The PDK used here is IHP SG13G2 with a modified .lib file: the timing, capacitance and power values were changed, while the .lef, .gds and wire RC files are unchanged. All results below are for the modified .lib, and differ from what the original PDK gives.

`src/rtl/mips_ctrl_pkg.sv`:
```
// Shared constants for the multi-cycle R-type MIPS controller: state codes,
// funct field values and the ALU control encoding.
package mips_ctrl_pkg;

    localparam logic [2:0] ST_IDLE      = 3'd0;
    localparam logic [2:0] ST_FETCH     = 3'd1;
    localparam logic [2:0] ST_DECODE    = 3'd2;
    localparam logic [2:0] ST_EXECUTE   = 3'd3;
    localparam logic [2:0] ST_WRITEBACK = 3'd4;
    localparam logic [2:0] ST_HALT      = 3'd5;

    localparam logic [5:0] OPCODE_RTYPE = 6'd0;

    localparam logic [5:0] FUNCT_ADD = 6'd32;
    localparam logic [5:0] FUNCT_SUB = 6'd34;
    localparam logic [5:0] FUNCT_AND = 6'd36;
    localparam logic [5:0] FUNCT_OR  = 6'd37;
    localparam logic [5:0] FUNCT_NOR = 6'd39;
    localparam logic [5:0] FUNCT_SLT = 6'd42;

    localparam logic [3:0] ALU_AND = 4'd0;
    localparam logic [3:0] ALU_OR  = 4'd1;
    localparam logic [3:0] ALU_ADD = 4'd2;
    localparam logic [3:0] ALU_SUB = 4'd6;
    localparam logic [3:0] ALU_SLT = 4'd7;
    localparam logic [3:0] ALU_NOR = 4'd12;
    localparam logic [3:0] ALU_NOP = 4'd15;

    typedef struct packed {
        logic [3:0] alu_ctl;
        logic       illegal;
    } funct_dec_t;

endpackage

```
`src/rtl/mips_funct_decode.sv`:
```
// Combinational funct -> ALU control decoder; unknown funct codes are flagged
// illegal and report the NOP code.
module mips_funct_decode
    import mips_ctrl_pkg::*;
(
    input  logic [5:0]  i_funct,
    output funct_dec_t  o_dec
);

    always_comb begin
        o_dec.alu_ctl = ALU_NOP;
        o_dec.illegal = 1'b0;
        case (i_funct)
            FUNCT_ADD: o_dec.alu_ctl = ALU_ADD;
            FUNCT_SUB: o_dec.alu_ctl = ALU_SUB;
            FUNCT_AND: o_dec.alu_ctl = ALU_AND;
            FUNCT_OR:  o_dec.alu_ctl = ALU_OR;
            FUNCT_NOR: o_dec.alu_ctl = ALU_NOR;
            FUNCT_SLT: o_dec.alu_ctl = ALU_SLT;
            default:   o_dec.illegal = 1'b1;
        endcase
    end

endmodule

```
`src/rtl/mips_multicycle_ctrl.sv`:
```
// Multi-cycle FETCH/DECODE/EXECUTE/WRITEBACK sequencer for the R-type datapath,
// with an instruction-memory handshake, fetch timeout and sticky error flags.
module mips_multicycle_ctrl
    import mips_ctrl_pkg::*;
#(
    parameter int DATA_W   = 32,
    parameter int MAX_WAIT = 15,
    parameter int CNT_W    = 16
) (
    input  logic              CLK,
    input  logic              RESET,
    input  logic              RUN,
    output logic              IMEM_REQ,
    input  logic              IMEM_ACK,
    input  logic [DATA_W-1:0] INSTRUCTION,
    output logic              IR_WRITE,
    output logic              REG_READ,
    output logic [3:0]        ALU_CTL,
    output logic              REG_WRITE,
    output logic [4:0]        WRITE_REG,
    output logic              PC_WRITE,
    output logic              BUSY,
    output logic              ILLEGAL,
    output logic              TIMEOUT,
    output logic [CNT_W-1:0]  INSTR_COUNT
);

    localparam int WAIT_W = $clog2(MAX_WAIT + 1);

    logic [2:0]        r_state;
    logic [2:0]        w_state_next;
    logic [WAIT_W-1:0] r_wait;
    logic [DATA_W-1:0] r_ir;
    logic [3:0]        r_alu_ctl;
    logic [4:0]        r_write_reg;
    logic              r_illegal;
    logic              r_timeout;
    logic [CNT_W-1:0]  r_count;

    funct_dec_t        w_dec;
    logic              w_in_fetch;
    logic              w_ir_write;
    logic              w_timeout_hit;
    logic              w_decode_illegal;
    logic              w_unused_ir;

    mips_funct_decode u_funct_decode (
        .i_funct (r_ir[5:0]),
        .o_dec   (w_dec)
    );

    assign w_in_fetch       = (r_state == ST_FETCH);
    assign w_ir_write       = w_in_fetch && IMEM_ACK;
    // ACK is still accepted on the cycle where MAX_WAIT misses have accumulated.
    assign w_timeout_hit    = w_in_fetch && !IMEM_ACK && (r_wait == WAIT_W'(MAX_WAIT));
    assign w_decode_illegal = (r_ir[31:26] != OPCODE_RTYPE) || w_dec.illegal;
    assign w_unused_ir      = ^{r_ir[25:16], r_ir[10:6]};

    always_comb begin
        w_state_next = r_state;
        case (r_state)
            ST_IDLE:      if (RUN) w_state_next = ST_FETCH;
            ST_FETCH: begin
                if (IMEM_ACK)           w_state_next = ST_DECODE;
                else if (w_timeout_hit) w_state_next = ST_HALT;
            end
            ST_DECODE:    w_state_next = w_decode_illegal ? ST_HALT : ST_EXECUTE;
            ST_EXECUTE:   w_state_next = ST_WRITEBACK;
            ST_WRITEBACK: w_state_next = RUN ? ST_FETCH : ST_IDLE;
            ST_HALT:      w_state_next = ST_HALT;
            default:      w_state_next = ST_HALT;
        endcase
    end

    always_ff @(posedge CLK or posedge RESET) begin
        if (RESET) begin
            r_state     <= ST_IDLE;
            r_wait      <= '0;
            r_ir        <= '0;
            r_alu_ctl   <= ALU_NOP;
            r_write_reg <= '0;
            r_illegal   <= 1'b0;
            r_timeout   <= 1'b0;
            r_count     <= '0;
        end else begin
            r_state <= w_state_next;

            if (w_in_fetch && !IMEM_ACK)
                r_wait <= r_wait + 1'b1;
            else
                r_wait <= '0;

            if (w_ir_write)
                r_ir <= INSTRUCTION;

            if (w_timeout_hit)
                r_timeout <= 1'b1;

            if (r_state == ST_DECODE) begin
                r_write_reg <= r_ir[15:11];
                if (w_decode_illegal)
                    r_illegal <= 1'b1;
                else
                    r_alu_ctl <= w_dec.alu_ctl;
            end

            if (r_state == ST_WRITEBACK)
                r_count <= r_count + 1'b1;
        end
    end

    // Pulses are decoded from the state register, so an asynchronous reset
    // removes them in the same instant it forces IDLE.
    assign IMEM_REQ    = w_in_fetch;
    assign IR_WRITE    = w_ir_write;
    assign REG_READ    = (r_state == ST_DECODE);
    assign PC_WRITE    = (r_state == ST_WRITEBACK);
    assign REG_WRITE   = (r_state == ST_WRITEBACK) && (r_write_reg != 5'd0);
    assign BUSY        = (r_state != ST_IDLE) && (r_state != ST_HALT);
    assign ALU_CTL     = r_alu_ctl;
    assign WRITE_REG   = r_write_reg;
    assign ILLEGAL     = r_illegal;
    assign TIMEOUT     = r_timeout;
    assign INSTR_COUNT = r_count;

endmodule

```
`config.mk`:
```
export PLATFORM = ihp-sg13g2
export DESIGN_NAME = mips_multicycle_ctrl
export DESIGN_NICKNAME = d
export VERILOG_FILES = /design/src/rtl/mips_ctrl_pkg.sv /design/src/rtl/mips_funct_decode.sv /design/src/rtl/mips_multicycle_ctrl.sv
export SDC_FILE = /design/constraint.sdc
export NUM_CORES = 1
export LEC_CHECK = 0
export ABC_AREA = 1
export BUFFER_PORTS_ARGS = -buffer_cell sg13g2_buf_2
export CAP_MARGIN = 20
export CELL_PAD_IN_SITES_DETAIL_PLACEMENT = 2
export CELL_PAD_IN_SITES_GLOBAL_PLACEMENT = 2
export CORE_MARGIN = 20
export CORE_UTILIZATION = 37
export DETAILED_ROUTE_END_ITERATION = 7
export LIB_FILES = /design/modified/sg13g2_stdcell_typ_1p20V_25C.lib
export PLACE_DENSITY = 0.89
export SLEW_MARGIN = 20
export SYNTH_ARGS = -nofsm -noshare
export SYNTH_HDL_FRONTEND = slang
export SYNTH_SLANG_ARGS = --single-unit
```
`constraint.sdc`:
```
create_clock -name CLK -period 3 [get_ports CLK]
set_input_delay 0.6 -clock CLK [delete_from_list [all_inputs] [get_ports CLK]]
set_output_delay 0.6 -clock CLK [all_outputs]
set_load 0.02 [all_outputs]
```
`ihp-sg13g2_excerpts/config.mk`:
```
# Excerpt of ihp-sg13g2/config.mk
# A value set with ?= is a default, which the design's own settings replace.
export DONT_USE_CELLS += \
sg13g2_lgcp_1 \
sg13g2_sighold \
sg13g2_slgcp_1 \
sg13g2_dfrbp_2
export IO_PLACER_V ?= Metal2
export IO_PLACER_H ?= Metal3
export MIN_ROUTING_LAYER    ?= Metal2
export MAX_ROUTING_LAYER    ?= Metal5
```
`ihp-sg13g2_excerpts/tech.lef`:
```
# Excerpt of ihp-sg13g2/lef/sg13g2_tech.lef
LAYER Metal2
  TYPE ROUTING ;
  DIRECTION VERTICAL ;
  PITCH 0.48 ;
  WIDTH 0.20 ;
END Metal2
LAYER Metal3
  TYPE ROUTING ;
  DIRECTION HORIZONTAL ;
  PITCH 0.42 ;
  WIDTH 0.20 ;
END Metal3
LAYER Metal4
  TYPE ROUTING ;
  DIRECTION VERTICAL ;
  PITCH 0.48 ;
  WIDTH 0.20 ;
END Metal4
LAYER Metal5
  TYPE ROUTING ;
  DIRECTION HORIZONTAL ;
  PITCH 0.42 ;
  WIDTH 0.20 ;
END Metal5
# Excerpt of ihp-sg13g2/lef/sg13g2_stdcell.lef
SITE CoreSite
  CLASS CORE ;
  SIZE 0.48 BY 3.78 ;
END CoreSite
```
`ihp-sg13g2_excerpts/setRC.tcl`:
```
# Excerpt of ihp-sg13g2/setRC.tcl
# Resistance in kohm and capacitance in pF, per um of wire. Final timing uses extracted values instead.
set_layer_rc -layer Metal2 -resistance 2.53519E-03 -capacitance 1.69121E-04
set_layer_rc -layer Metal3 -resistance 1.54329E-03 -capacitance 1.82832E-04
set_layer_rc -layer Metal4 -resistance 6.31424E-04 -capacitance 1.66454E-04
set_layer_rc -layer Metal5 -resistance 6.84051E-04 -capacitance 8.57431E-05
set_wire_rc -signal -resistance 2.07259E-03 -capacitance 1.73072E-04
set_wire_rc -clock -resistance 2.48603E-03 -capacitance 1.44812E-04
```
`ihp-sg13g2_excerpts/modified/cells.lib`:
```
/* modified .lib: these are not the original PDK's values */
/* An excerpt, not the whole library; the values are the modified ones that the flow read. Cells:
   for some kinds of gate, the type with the most instances after synthesis of the first run. It
   also covers part of the worst setup path after synthesis of the first run. Some of that path's
   arcs have their delay table, with only the index points near the path's slews and loads. The
   other tables are samples, cut to their first index points. Everything else is left out. */
/* /design/modified/sg13g2_stdcell_typ_1p20V_25C.lib (modified) */
library (sg13g2_stdcell_typ_1p20V_25C) {
  delay_model : table_lookup;
  capacitive_load_unit (1,pf);
  leakage_power_unit : "1pW";
  time_unit : "1ns";
  voltage_unit : "1V";
  nom_voltage : 1.2;
  power_lut_template (POWER_7x7ds1) {
    variable_1 : input_transition_time;
    variable_2 : total_output_net_capacitance;
  }
  lu_table_template (TIMING_DELAY_7x7ds1) {
    variable_1 : input_net_transition;
    variable_2 : total_output_net_capacitance;
  }
  power_lut_template (passive_POWER_7x1ds1) {
    variable_1 : input_transition_time;
  }
  cell (sg13g2_a21oi_1) {
    area : 9.072;
    cell_leakage_power : 100.74;
    pin (Y) {
      direction : "output";
      function : "!((A1*A2)+B1)";
      timing () {
        related_pin : "A1";
        timing_sense : negative_unate;
        timing_type : combinational;
        cell_rise (TIMING_DELAY_7x7ds1) {
          index_1 ("0.0186, 0.0966, 0.174");
          index_2 ("0.001, 0.0234");
          values ( \
            "0.0403428, 0.153685", \
            "0.0624771, 0.181599", \
            "0.0745935, 0.205069" \
          );
        }
      }
    }
    pin (A1) {
      direction : "input";
      capacitance : 0.00250155;
      rise_capacitance : 0.00247831;
      fall_capacitance : 0.00252479;
    }
    pin (A2) {
      direction : "input";
      capacitance : 0.00253108;
      rise_capacitance : 0.00256953;
      fall_capacitance : 0.00249262;
    }
    pin (B1) {
      direction : "input";
      capacitance : 0.00238898;
      rise_capacitance : 0.0024475;
      fall_capacitance : 0.00233047;
    }
  }
  cell (sg13g2_buf_1) {
    area : 7.2576;
    pin (X) {
      direction : "output";
      function : "A";
      timing () {
        related_pin : "A";
        timing_sense : positive_unate;
        timing_type : combinational;
        cell_fall (TIMING_DELAY_7x7ds1) {
          index_1 ("0.0186, 0.0966");
          index_2 ("0.001, 0.0234, 0.039");
          values ( \
            "0.0521713, 0.106812, 0.141346", \
            "0.0846265, 0.140715, 0.175314" \
          );
        }
      }
    }
    pin (A) {
      direction : "input";
      capacitance : 0.00215022;
      rise_capacitance : 0.00217809;
      fall_capacitance : 0.00212235;
    }
  }
  cell (sg13g2_buf_2) {
    area : 9.072;
    cell_leakage_power : 190.622;
    pin (X) {
      direction : "output";
      function : "A";
    }
    pin (A) {
      direction : "input";
      capacitance : 0.0024883;
      rise_capacitance : 0.00252985;
      fall_capacitance : 0.00244674;
    }
  }
  cell (sg13g2_dfrbpq_1) {
    area : 48.9888;
    cell_leakage_power : 311.415;
    pin (Q) {
      direction : "output";
      function : "IQ";
      timing () {
        related_pin : "CLK";
        timing_sense : non_unate;
        timing_type : rising_edge;
        cell_rise (TIMING_DELAY_7x7ds1) {
          index_1 ("0.0186, 0.0966");
          index_2 ("0.001, 0.0234");
          values ( \
            "0.131302, 0.186107", \
            "0.162862, 0.21815" \
          );
        }
      }
    }
    pin (CLK) {
      direction : "input";
      capacitance : 0.00285277;
      rise_capacitance : 0.00305843;
      fall_capacitance : 0.00261283;
      internal_power () {
        rise_power (passive_POWER_7x1ds1) {
          index_1 ("0.0186, 0.0966");
          values ( \
            "0.0187796, 0.0181228" \
          );
        }
      }
    }
    pin (D) {
      direction : "input";
      capacitance : 0.00146221;
      rise_capacitance : 0.00145182;
      fall_capacitance : 0.00147261;
    }
    pin (RESET_B) {
      direction : "input";
      capacitance : 0.00523926;
      rise_capacitance : 0.00524949;
      fall_capacitance : 0.00523073;
    }
    ff (IQ,IQN) {
      clear : "RESET_B'";
      clocked_on : "CLK";
      next_state : "D";
    }
  }
  cell (sg13g2_inv_1) {
    area : 5.4432;
    cell_leakage_power : 48.5125;
    pin (Y) {
      direction : "output";
      function : "!(A)";
      timing () {
        related_pin : "A";
        timing_sense : negative_unate;
        timing_type : combinational;
        cell_rise (TIMING_DELAY_7x7ds1) {
          index_1 ("0.0186, 0.0966, 0.174");
          index_2 ("0.001, 0.0234, 0.039");
          values ( \
            "0.0164518, 0.0679175, 0.10251", \
            "0.0318667, 0.101903, 0.137874", \
            "0.0395674, 0.128824, 0.16899" \
          );
        }
      }
    }
    pin (A) {
      direction : "input";
      capacitance : 0.00223661;
      rise_capacitance : 0.00227698;
      fall_capacitance : 0.00219625;
    }
  }
  cell (sg13g2_mux2_1) {
    area : 18.144;
    cell_leakage_power : 268.51;
    pin (X) {
      direction : "output";
      function : "(!S*A0)+(S*A1)";
      timing () {
        related_pin : "A0";
        timing_sense : positive_unate;
        timing_type : combinational;
        cell_rise (TIMING_DELAY_7x7ds1) {
          index_1 ("0.0186, 0.0966");
          index_2 ("0.001, 0.0234, 0.039");
          values ( \
            "0.0738744, 0.139909, 0.181417", \
            "0.107082, 0.173428, 0.215026" \
          );
        }
      }
      internal_power () {
        related_pin : "S";
        rise_power (POWER_7x7ds1) {
          index_1 ("0.0186, 0.0966");
          index_2 ("0.001, 0.0234, 0.039");
          values ( \
            "0.0147951, 0.0154155, 0.0154603", \
            "0.0146463, 0.0152352, 0.0153304" \
          );
        }
      }
    }
    pin (A0) {
      direction : "input";
      capacitance : 0.00225225;
      rise_capacitance : 0.00228664;
      fall_capacitance : 0.00221784;
    }
    pin (A1) {
      direction : "input";
      capacitance : 0.00233653;
      rise_capacitance : 0.00237079;
      fall_capacitance : 0.00230228;
    }
    pin (S) {
      direction : "input";
      capacitance : 0.00409075;
      rise_capacitance : 0.00412824;
      fall_capacitance : 0.00405326;
    }
  }
  cell (sg13g2_nand2_1) {
    area : 7.2576;
    cell_leakage_power : 51.9972;
    pin (Y) {
      direction : "output";
      function : "!(A*B)";
    }
    pin (A) {
      direction : "input";
      capacitance : 0.00274163;
      rise_capacitance : 0.00278126;
      fall_capacitance : 0.00270201;
    }
    pin (B) {
      direction : "input";
      capacitance : 0.00282921;
      rise_capacitance : 0.00294123;
      fall_capacitance : 0.00271719;
    }
  }
  cell (sg13g2_nand2_2) {
    area : 10.8864;
    pin (Y) {
      direction : "output";
      function : "!(A*B)";
      timing () {
        related_pin : "B";
        timing_sense : negative_unate;
        timing_type : combinational;
        cell_fall (TIMING_DELAY_7x7ds1) {
          index_1 ("0.0186, 0.0966");
          index_2 ("0.001, 0.0468, 0.078");
          values ( \
            "0.029515, 0.117203, 0.175716", \
            "0.0504728, 0.149735, 0.208878" \
          );
        }
      }
    }
    pin (A) {
      direction : "input";
      capacitance : 0.00531204;
      rise_capacitance : 0.00540001;
      fall_capacitance : 0.00522408;
    }
    pin (B) {
      direction : "input";
      capacitance : 0.00542747;
      rise_capacitance : 0.00565469;
      fall_capacitance : 0.00520025;
    }
  }
  cell (sg13g2_nor2_1) {
    area : 7.2576;
    cell_leakage_power : 53.071;
    pin (Y) {
      direction : "output";
      function : "!(A+B)";
      timing () {
        related_pin : "A";
        timing_sense : negative_unate;
        timing_type : combinational;
        cell_rise (TIMING_DELAY_7x7ds1) {
          index_1 ("0.0186, 0.0966");
          index_2 ("0.001, 0.0234");
          values ( \
            "0.0364947, 0.150438", \
            "0.0570812, 0.177515" \
          );
        }
      }
    }
    pin (A) {
      direction : "input";
      capacitance : 0.00240214;
      rise_capacitance : 0.00237962;
      fall_capacitance : 0.00242465;
    }
    pin (B) {
      direction : "input";
      capacitance : 0.00230606;
      rise_capacitance : 0.00236429;
      fall_capacitance : 0.00224782;
    }
  }
  cell (sg13g2_o21ai_1) {
    area : 9.072;
    cell_leakage_power : 108.91;
    pin (Y) {
      direction : "output";
      function : "!((A1+A2)*B1)";
      timing () {
        related_pin : "A1";
        timing_sense : negative_unate;
        timing_type : combinational;
        cell_rise (TIMING_DELAY_7x7ds1) {
          index_1 ("0.0186, 0.0966, 0.174");
          index_2 ("0.001, 0.0234");
          values ( \
            "0.0561469, 0.187847", \
            "0.0800926, 0.215067", \
            "0.0956626, 0.238363" \
          );
        }
      }
    }
    pin (A1) {
      direction : "input";
      capacitance : 0.00225894;
      rise_capacitance : 0.002321;
      fall_capacitance : 0.00219688;
    }
    pin (A2) {
      direction : "input";
      capacitance : 0.0022382;
      rise_capacitance : 0.00236345;
      fall_capacitance : 0.00211295;
    }
    pin (B1) {
      direction : "input";
      capacitance : 0.00215045;
      rise_capacitance : 0.00221075;
      fall_capacitance : 0.00209016;
    }
  }
  cell (sg13g2_or4_1) {
    area : 14.5152;
    cell_leakage_power : 120.386;
    pin (X) {
      direction : "output";
      function : "(A+B+C+D)";
      timing () {
        related_pin : "A";
        timing_sense : positive_unate;
        timing_type : combinational;
        cell_rise (TIMING_DELAY_7x7ds1) {
          index_1 ("0.0186, 0.0966");
          index_2 ("0.001, 0.0234, 0.039");
          values ( \
            "0.0506625, 0.102893, 0.136032", \
            "0.0829725, 0.135089, 0.168238" \
          );
        }
      }
    }
    pin (A) {
      direction : "input";
      capacitance : 0.00188913;
      rise_capacitance : 0.00189874;
      fall_capacitance : 0.00187952;
    }
    pin (B) {
      direction : "input";
      capacitance : 0.00182292;
      rise_capacitance : 0.00184854;
      fall_capacitance : 0.0017973;
    }
    pin (C) {
      direction : "input";
      capacitance : 0.001799;
      rise_capacitance : 0.00183622;
      fall_capacitance : 0.0017618;
    }
    pin (D) {
      direction : "input";
      capacitance : 0.00173907;
      rise_capacitance : 0.0018152;
      fall_capacitance : 0.00166295;
    }
  }
  cell (sg13g2_xnor2_1) {
    area : 14.5152;
    cell_leakage_power : 120.756;
    pin (Y) {
      direction : "output";
      function : "!(A^B)";
      timing () {
        related_pin : "A";
        timing_sense : non_unate;
        timing_type : combinational;
        cell_rise (TIMING_DELAY_7x7ds1) {
          index_1 ("0.0186, 0.0966");
          index_2 ("0.001, 0.0234, 0.039");
          values ( \
            "0.0473246, 0.162181, 0.240422", \
            "0.0712859, 0.190167, 0.268725" \
          );
        }
      }
      internal_power () {
        related_pin : "B";
        rise_power (POWER_7x7ds1) {
          index_1 ("0.0186, 0.0966");
          index_2 ("0.001, 0.0234, 0.039");
          values ( \
            "0.011932, 0.0118824, 0.0116117", \
            "0.0114262, 0.0116627, 0.0116052" \
          );
        }
      }
    }
    pin (A) {
      direction : "input";
      capacitance : 0.0047223;
      rise_capacitance : 0.00475018;
      fall_capacitance : 0.00469442;
    }
    pin (B) {
      direction : "input";
      capacitance : 0.00427418;
      rise_capacitance : 0.00429207;
      fall_capacitance : 0.00425629;
    }
  }
}
```
The following results are with the modified .lib, not the original.
# ---- The excerpt's cells in the synthesized netlist of the first run
# lib_cell n area_um2
set synth_cells_by_type {}
lappend synth_cells_by_type {dfrbpq_1 51 2498.4}
lappend synth_cells_by_type {inv_1 32 174.2}
lappend synth_cells_by_type {nor2_1 21 152.4}
lappend synth_cells_by_type {nand2_1 20 145.2}
lappend synth_cells_by_type {mux2_1 14 254.0}
lappend synth_cells_by_type {a21oi_1 14 127.0}
lappend synth_cells_by_type {xnor2_1 13 188.7}
lappend synth_cells_by_type {o21ai_1 9 81.6}
lappend synth_cells_by_type {nand2_2 4 43.5}
lappend synth_cells_by_type {or4_1 1 14.5}
lappend synth_cells_by_type {buf_2 1 9.1}
lappend synth_cells_by_type {buf_1 1 7.3}
lappend synth_cells_by_type {{other types (11)} 35 377.3}
lappend synth_cells_by_type {{all cells} 216 4073.2}

# ---- Slew, load and delay along the worst setup path after synthesis of the first run
# OpenSTA, ideal clock, no wires.
dict set report synth_launch {
  kind {input-to-output}
  port_arrival_ns 0.6000
}
# lib_cell pins edges input_transition_ns fanout load_pF arc_delay_ns
set synth_path_arcs {}
lappend synth_path_arcs {nand2_2 {B to Y} {rise to fall} 0.0000 7 0.0248 0.0687}
lappend synth_path_arcs {buf_1 {A to X} {fall to fall} 0.0962 10 0.0244 0.1427}
lappend synth_path_arcs {inv_1 {A to Y} {fall to rise} 0.0824 1 0.0200 0.0856}
dict set report synth_path_end {
  arrival_ns 0.8970
  required_time_ns 2.4000
  path_slack_ns 1.5030
}

The following results are with the modified .lib, not the original.
==> metrics.md, run 1 <==
| Metric | Value |
|---|---|
| CP dominant cell by count | `buf_2` |
| Initial Util | `38.1%` |
| Grt ovf | `0` |
| Final worst path period share | `roughly half` |
| Status | `finished, final reports clean` |
| Metal4 wire length | `18 um` |
| Final setup fails | `0` |
| Gate Count Post-Synth | `216` |
| Area Overhead vs Synth | `17.9%` |
| Post-synthesis register bit count | `51` |
| WS Path Type | `input pin to primary output` |
| Total nets after synthesis | `252` |
| Fin cells | `just under 300` |
| Metal2 WL | `4450 um` |
| Ports | `approximately 70` |
| Share of Yosys cell area claimed by the top area cell type | `a little over 60%` |
| 1st-iter DRT viols | `67` |
| PortBufs | `53` |
| Grt Metal3 use | `about 8.3%` |
| WL final | `roughly 7900 um` |
| Max Fanout on Critical Path | `5` |
| Final hold vios | `0` |
| Placed Instances | `between 200 and 300` |
| Slew @ Worst Pin | `230 ps` |
| RSZ-0062 raised after global routing | `false` |
| DR vias | `between 1500 and 2000` |
| GRT Total Usage | `under 10%` |
| Slowest CP cell | `nand2_2` |
| CTS Sinks | `between 50 and 60` |
| RD Place Congestion | `~0.53` |
| Clock Skews | `6.00 ps` |
| Min-delay worst type | `flop to flop` |
| Rows | `27` |
| Gr busiest metal | `Metal2` |
| GR Layer Usage Metal2 | `between 10% and 20%` |
| Max Clk Rate | `665 MHz` |
| Die Wd | `145 um` |
| Clock root buffer | `buf_4` |
| Post-Route Utilization | `around 45%` |
| Hold-fix buffers, CTS | `0` |
| N_taps | `0` |
| Initial antenna violation count | `0` |
| Critical path required time | `2400 ps` |
| Total CTS buffers | `9` |
| Vias/cell | `5.65` |
| Core Box Area | `about 11000 um^2` |
| Element type at the critical path start | `input pin` |
| Max cap viols | `0` |
| Tot Pwr | `0.00295 W` |
| DR WL/cell | `27.1 um` |
| DIE AREA | `~21000 um^2` |
| Share of layout cells above drive strength 1 | `27.3%` |
| DRC | `0` |
| Peak per-stage delay on the critical path | `~100 ps` |
| Metal3 wire length | `approximately 3500 um` |
| Power per cell area | `614 nW/um^2` |
| Worst-Skew Late Latency | `230 ps` |
| Final hold slack | `roughly 230 ps` |
| Dominant cell type by area after synthesis | `dfrbpq_1` |
| Clock slew at reported path FFs | `~50 ps` |
| Sequential area share after synthesis | `61.3%` |
| Max-fanout violation count | `0` |
| Crit path arrival time | `approximately 900 ps` |
| DRT antenna net count | `0` |
| CP Cell Sequence | `buf_2 > nand2_2 > inv_1 > buf_2` |
| Post-Syn Area | `4070 um^2` |
| GRT Metal4 Usage | `0%` |
| Syn avg cell area | `between 15 and 20 um^2` |
| Ranking of synthesized cells by area | `dfrbpq_1 61%, mux2_1 6.2%, xnor2_1 4.6%` |
| DRT Pass-1 Iters | `4` |
| Final min period | `1500 ps` |
| Max-slew headroom | `around nine tenths` |
| CTS H-Tree Depth | `3` |
| # diodes | `0` |
| Worst setup EP type | `primary output` |
| First-pass GRT wire length | `12500 um` |
| Die Span Y | `approximately 140 um` |
| Max Slew Vio Count | `0` |
| Setup TNS Final | `0 ps` |
| Peak VDD IR | `approximately 4.2 mV` |
| Largest net degree at the start of global routing | `9` |
| Post-cts sizing count | `0` |
| CTS tree | `done` |
| Cell variety after synth | `23` |
| YS warnings | `1` |
| Vias in the first global route | `1885` |
| Post-DP HPWL | `between 6000 and 7000 um` |
| Post-CTS Setup Bufs | `0` |
| FILL cells | `about 700` |
| Final #Nets | `326` |
| CTS max path bufs | `2` |
| LEAKAGE | `265 nW` |
[through the flow]
step	worst slack (ps)	area (um^2)
floorplan	1500	4070
global placement	1460	4630
detailed placement	1430	4630
CTS	1490	4800
global route	1440	4800
finish	1500	4800
[cell families (layout without fill, tap and decap cells)]
logic type,Yosys count,count (layout),synth area share (%)
flip-flops,51,51,61.3
AO/OA/AOI/OAI,26,26,5.92
multiplexers,14,14,6.24
XOR/XNOR,14,14,4.99
AND/OR/NAND/NOR,76,76,16.6
buffers and inverters,35,112,4.94
[cell type report]
class	instances	area (um^2)	share of cell area (%)
Sequential cell	51	2500	52.0
Multi-Input combinational cell	130	1370	28.6
Timing Repair Buffer	65	570	11.9
Inverter	33	185	3.85
Clock buffer	14	176	3.66
[worst paths after layout]
path / startpoint / endpoint / slack [ps] / cells after the start
setup / recovery: IMEM_ACK / IR_WRITE / 1500 / 4
hold / removal: r_wait[0] / r_wait[0] / 230 / 1
setup reg to reg: r_state[0] / r_ir[4] / 1950 / 6
hold reg to reg: r_wait[0] / r_wait[0] / 230 / 1
max in group asynchronous: RESET / r_ir[15] / 1710 / 5
min in group asynchronous: RESET / INSTR_COUNT[4] / 660 / 2
[registers in the layout (all words and copies together) (netlist names)]
name,cells
INSTR_COUNT,16
WRITE_REG,5
r_state,3
ALU_CTL,4
r_ir,17
r_wait,4
TIMEOUT,1
ILLEGAL,1
[layer usage]
layer,part of all wire (%),up-vias
Metal3,44,2
Metal4,0.23,0
Metal1,-,897
Metal2,56,757
Metal5,0,-
[power by group]
group | internal [W] | switching [W]
clock | 0.000159 | 0.000149
sequential | 0.00204 | 0.0000935
combinational | 0.000275 | 0.000236
[synth_stat cells]
cell type / count
nor2_1: 21
nand3_1: 8
nor3_1: 7
inv_1: 32
a21oi_1: 14
dfrbpq_1: 51
or4_1: 1
a22oi_1: 3
o21ai_1: 9
nor3_2: 5
nor2_2: 2
nand2_1: 20
nor2b_1: 1
nor4_1: 2
nand4_1: 2
nand2_2: 4
inv_4: 1
mux2_1: 14
buf_2: 1
nand2b_1: 3
xor2_1: 1
buf_1: 1
xnor2_1: 13
[critical path: cells and delay by family]
| family | cells | cell delay, ps |
|---|---|---|
| simple gates | 1 | 100 |
| buf+inv | 3 | 210 |
[layout by cell type, fill, tap and decap left out, drive strengths merged]
cell / instances
nor2: 23
inv: 33
xnor2: 13
nand3: 8
nand2: 24
dfrbpq: 51
a21oi: 14
nor4: 2
buf: 79
nor2b: 1
a22oi: 3
nor3: 12
mux2: 14
xor2: 1
nand2b: 3
nand4: 2
o21ai: 9
or4: 1
Note: power is estimated with default switching activity, not from simulation.
==> run 2, diff against run 1 <==
ABC_AREA = 0   (was 1)
CORE_UTILIZATION = 36   (was 37)
PLACE_DENSITY = 0.84   (was 0.89)
clock period = 1.55 ns   (was 3 ns; I/O delays follow)
The following results are with the modified .lib, not the original.
==> run 2 against run 1 <==
Final cell count down 13%. Wire length down 6.1%. Synthesized cell count down 18%. Critical path type is now flop to primary output. Critical endpoint unchanged.
==> metrics.md, run 2 <==
| Metric | Value |
|---|---|
| Max-slew headroom | `90.2% (-0.65 points)` |
| DR vias | `1440 (-13%)` |
| FILL cells | `696 (-0.29%)` |
| Tot Pwr | `0.00363 W (+23%)` |
| Worst-Skew Late Latency | `230 ps (about the same)` |
| Peak VDD IR | `4.79 mV (+15%)` |
| Die Wd | `146 um (+0.52%)` |
| PortBufs | `53 (unchanged)` |
| Total nets after synthesis | `214 (-15%)` |
| DRC | `0 (unchanged)` |
| Total CTS buffers | `9 (unchanged)` |
| Clock slew at reported path FFs | `50 ps (about the same)` |
| Power per cell area | `769 nW/um^2 (+25%)` |
| N_taps | `0 (unchanged)` |
| Cell variety after synth | `26 (+13%)` |
| Clock Skews | `3.46 ps (-2.54 ps)` |
| Element type at the critical path start | `flop` |
| Gate Count Post-Synth | `178 (-18%)` |
| Syn avg cell area | `22.6 um^2 (+20%)` |
| Final setup fails | `0 (unchanged)` |
| Hold Path End | `r_state[0]` |
| Max Slew Vio Count | `0 (unchanged)` |
| Critical path required time | `1240 ps (-1160 ps)` |
| Ports | `69 (unchanged)` |
| Max-fanout violation count | `0 (unchanged)` |
| Post-DP HPWL | `5910 um (-5.0%)` |
| First-pass GRT wire length | `11500 um (-8.0%)` |
| RD Place Congestion | `0.525 (-0.51%)` |
| Status | `finished, final reports clean` |
| Largest register FFs | `17 (unchanged)` |
| Most frequent cells in the layout | `60 x buf_2, 51 x dfrbpq_1, 28 x mux2_1` |
| Final #Nets | `288 (-12%)` |
| Most numerous cell in the Yosys netlist | `dfrbpq_1` |
| Slew @ Worst Pin | `246 ps (+16.3 ps)` |
| DIE AREA | `21200 um^2 (+1.0%)` |
| RSZ-0062 raised after global routing | `false` |
| Grt ovf | `0 (unchanged)` |
| Biggest register | `r_ir` |
| Post-synthesis register bit count | `51 (unchanged)` |
| Share of Yosys cell area claimed by the top area cell type | `62.1% (+0.80 points)` |
| Max cap viols | `0 (unchanged)` |
| Max Clk Rate | `754 MHz` |
| Initial antenna violation count | `0 (unchanged)` |
| Post-CTS Setup Bufs | `0 (unchanged)` |
| Initial Util | `37.5% (-0.66 points)` |
| Hold-fix buffers, CTS | `0 (unchanged)` |
| Hold-critical path depth | `3 (+2)` |
| YS warnings | `1 (unchanged)` |
| Synth top cells by count | `51 x dfrbpq_1, 28 x mux2_1, 15 x xnor2_1, 12 x inv_1, 10 x nor2_1` |
| Sequential area share after synthesis | `62.1% (+0.80 points)` |
| CTS H-Tree Depth | `3 (unchanged)` |
| Final hold vios | `0 (unchanged)` |
| Vias/cell | `5.65 (about the same)` |
| HP Start | `RUN` |
| # diodes | `0 (unchanged)` |
| Ranking of synthesized cells by area | `dfrbpq_1 62%, mux2_1 13%, xnor2_1 5.4%` |
| CTS max path bufs | `2 (unchanged)` |
| Final worst path period share | `85.5%` |
| Vias in the first global route | `1641 (-13%)` |
| CTS Sinks | `51 (unchanged)` |
| Placed Instances | `241 (-14%)` |
| Reg-to-Reg End | `r_ir[30]` |
| Main flop type after synthesis | `dfrbpq_1` |
| Post-cts sizing count | `0 (unchanged)` |
| DR WL/cell | `29.2 um (+7.9%)` |
| Rows | `27 (unchanged)` |
| Crit path arrival time | `1020 ps (+120 ps)` |
| Clock root buffer | `buf_4` |
| Final min period | `1330 ps` |
| 1st-iter DRT viols | `46 (-31%)` |
| CTS tree | `done` |
| WL final | `7450 um (-6.1%)` |
| DRT antenna net count | `0 (unchanged)` |
| Share of layout cells above drive strength 1 | `28.2% (+0.93 points)` |
| Commonest non-fill, non-tap cell in the layout | `buf_2` |
| Dominant cell type by area after synthesis | `dfrbpq_1` |
| Setup TNS Final | `0 ps (unchanged)` |
| Max Fanout on Critical Path | `8 (+3)` |
| Area Overhead vs Synth | `17.4%` |
| R2R setup slack | `420 ps (-1530 ps)` |
| Core Box Area | `10700 um^2 (+0.46%)` |
| FF-to-FF Start | `r_state[0]` |
| Post-Syn Area | `4020 um^2 (-1.3%)` |
| Die Span Y | `146 um (+0.52%)` |
| Min-delay worst type | `input pin to flop` |
| Post-route setup slack | `224 ps (-1270 ps)` |
| Largest net degree at the start of global routing | `9 (unchanged)` |
| FF-to-FF path depth | `5 (-1)` |
| DRT Pass-1 Iters | `4 (unchanged)` |
| GRT Total Usage | `4.98% (-0.37 points)` |
| Fin cells | `255 (-13%)` |
| WS Path Type | `flop to primary output` |
| Dpl ws | `404 ps (-1030 ps)` |
| Worst setup EP type | `primary output` |
| LEAKAGE | `272 nW (+2.5%)` |
[run 2: through the flow]
step	cell area, um^2	utilization, %	hold WS, ps
6_report	4720	44.0	230
5_1_grt	4720	44.0	210
4_1_cts	4720	44.0	218
3_5_place_dp	4550	42.4	220
3_3_place_gp	4550	42.4	218
2_1_floorplan	4020	-	226
[run 2: worst max-delay path by stage]
stage,start,endpoint,slack [ps],cells after the start
floorplan,RESET,ALU_CTL[0],360,1
global placement,r_state[0],r_ir[13],430,5
detailed placement,r_state[0],r_ir[30],400,5
CTS,r_state[0],IR_WRITE,190,4
global route,r_state[0],IR_WRITE,100,4
finish,r_state[0],IR_WRITE,220,4
[run 2: metal layers]
| layer | GRT usage (%) | up-vias | wire (um) |
|---|---|---|---|
| Metal1 | - | 800 | - |
| Metal2 | 12.5 | 635 | 4110 |
| Metal3 | 7.96 | 5 | 3310 |
| Metal4 | 0 | 0 | 25 |
| Metal5 | 0 | - | 0 |
[run 2: cell type report]
cell class                 count  area, um^2  area share [%]
inverter                      12        65.3            1.38
clock buffer                  14         176            3.73
multi-input combinational    112        1400            29.7
timing repair buffer          66         579            12.3
sequential                    51        2500            52.9
[run 2: cell families after synthesis]
group,Yosys count,share of synthesized area [%]
xor gates and xnor gates,19,6.86
buffers and inverters,15,2.98
AOI/OAI and AO/OA,6,1.53
DFF,51,62.1
muxes,28,12.6
and+or+nand+nor,59,13.9
[run 2: critical path, stage by stage, from the launching register on]
cell,delay (ps)
dfrbpq_1,180
nor2b_1,120
nor2b_2,120
and2_1,210
buf_2,150
[run 2: where the power goes]
part / internal, W / switching [W]
combinational: 0.0000200 / 0.0000228
clock: 0.000308 / 0.000286
sequential: 0.00299 / 0
total: 0.00332 / 0.000309
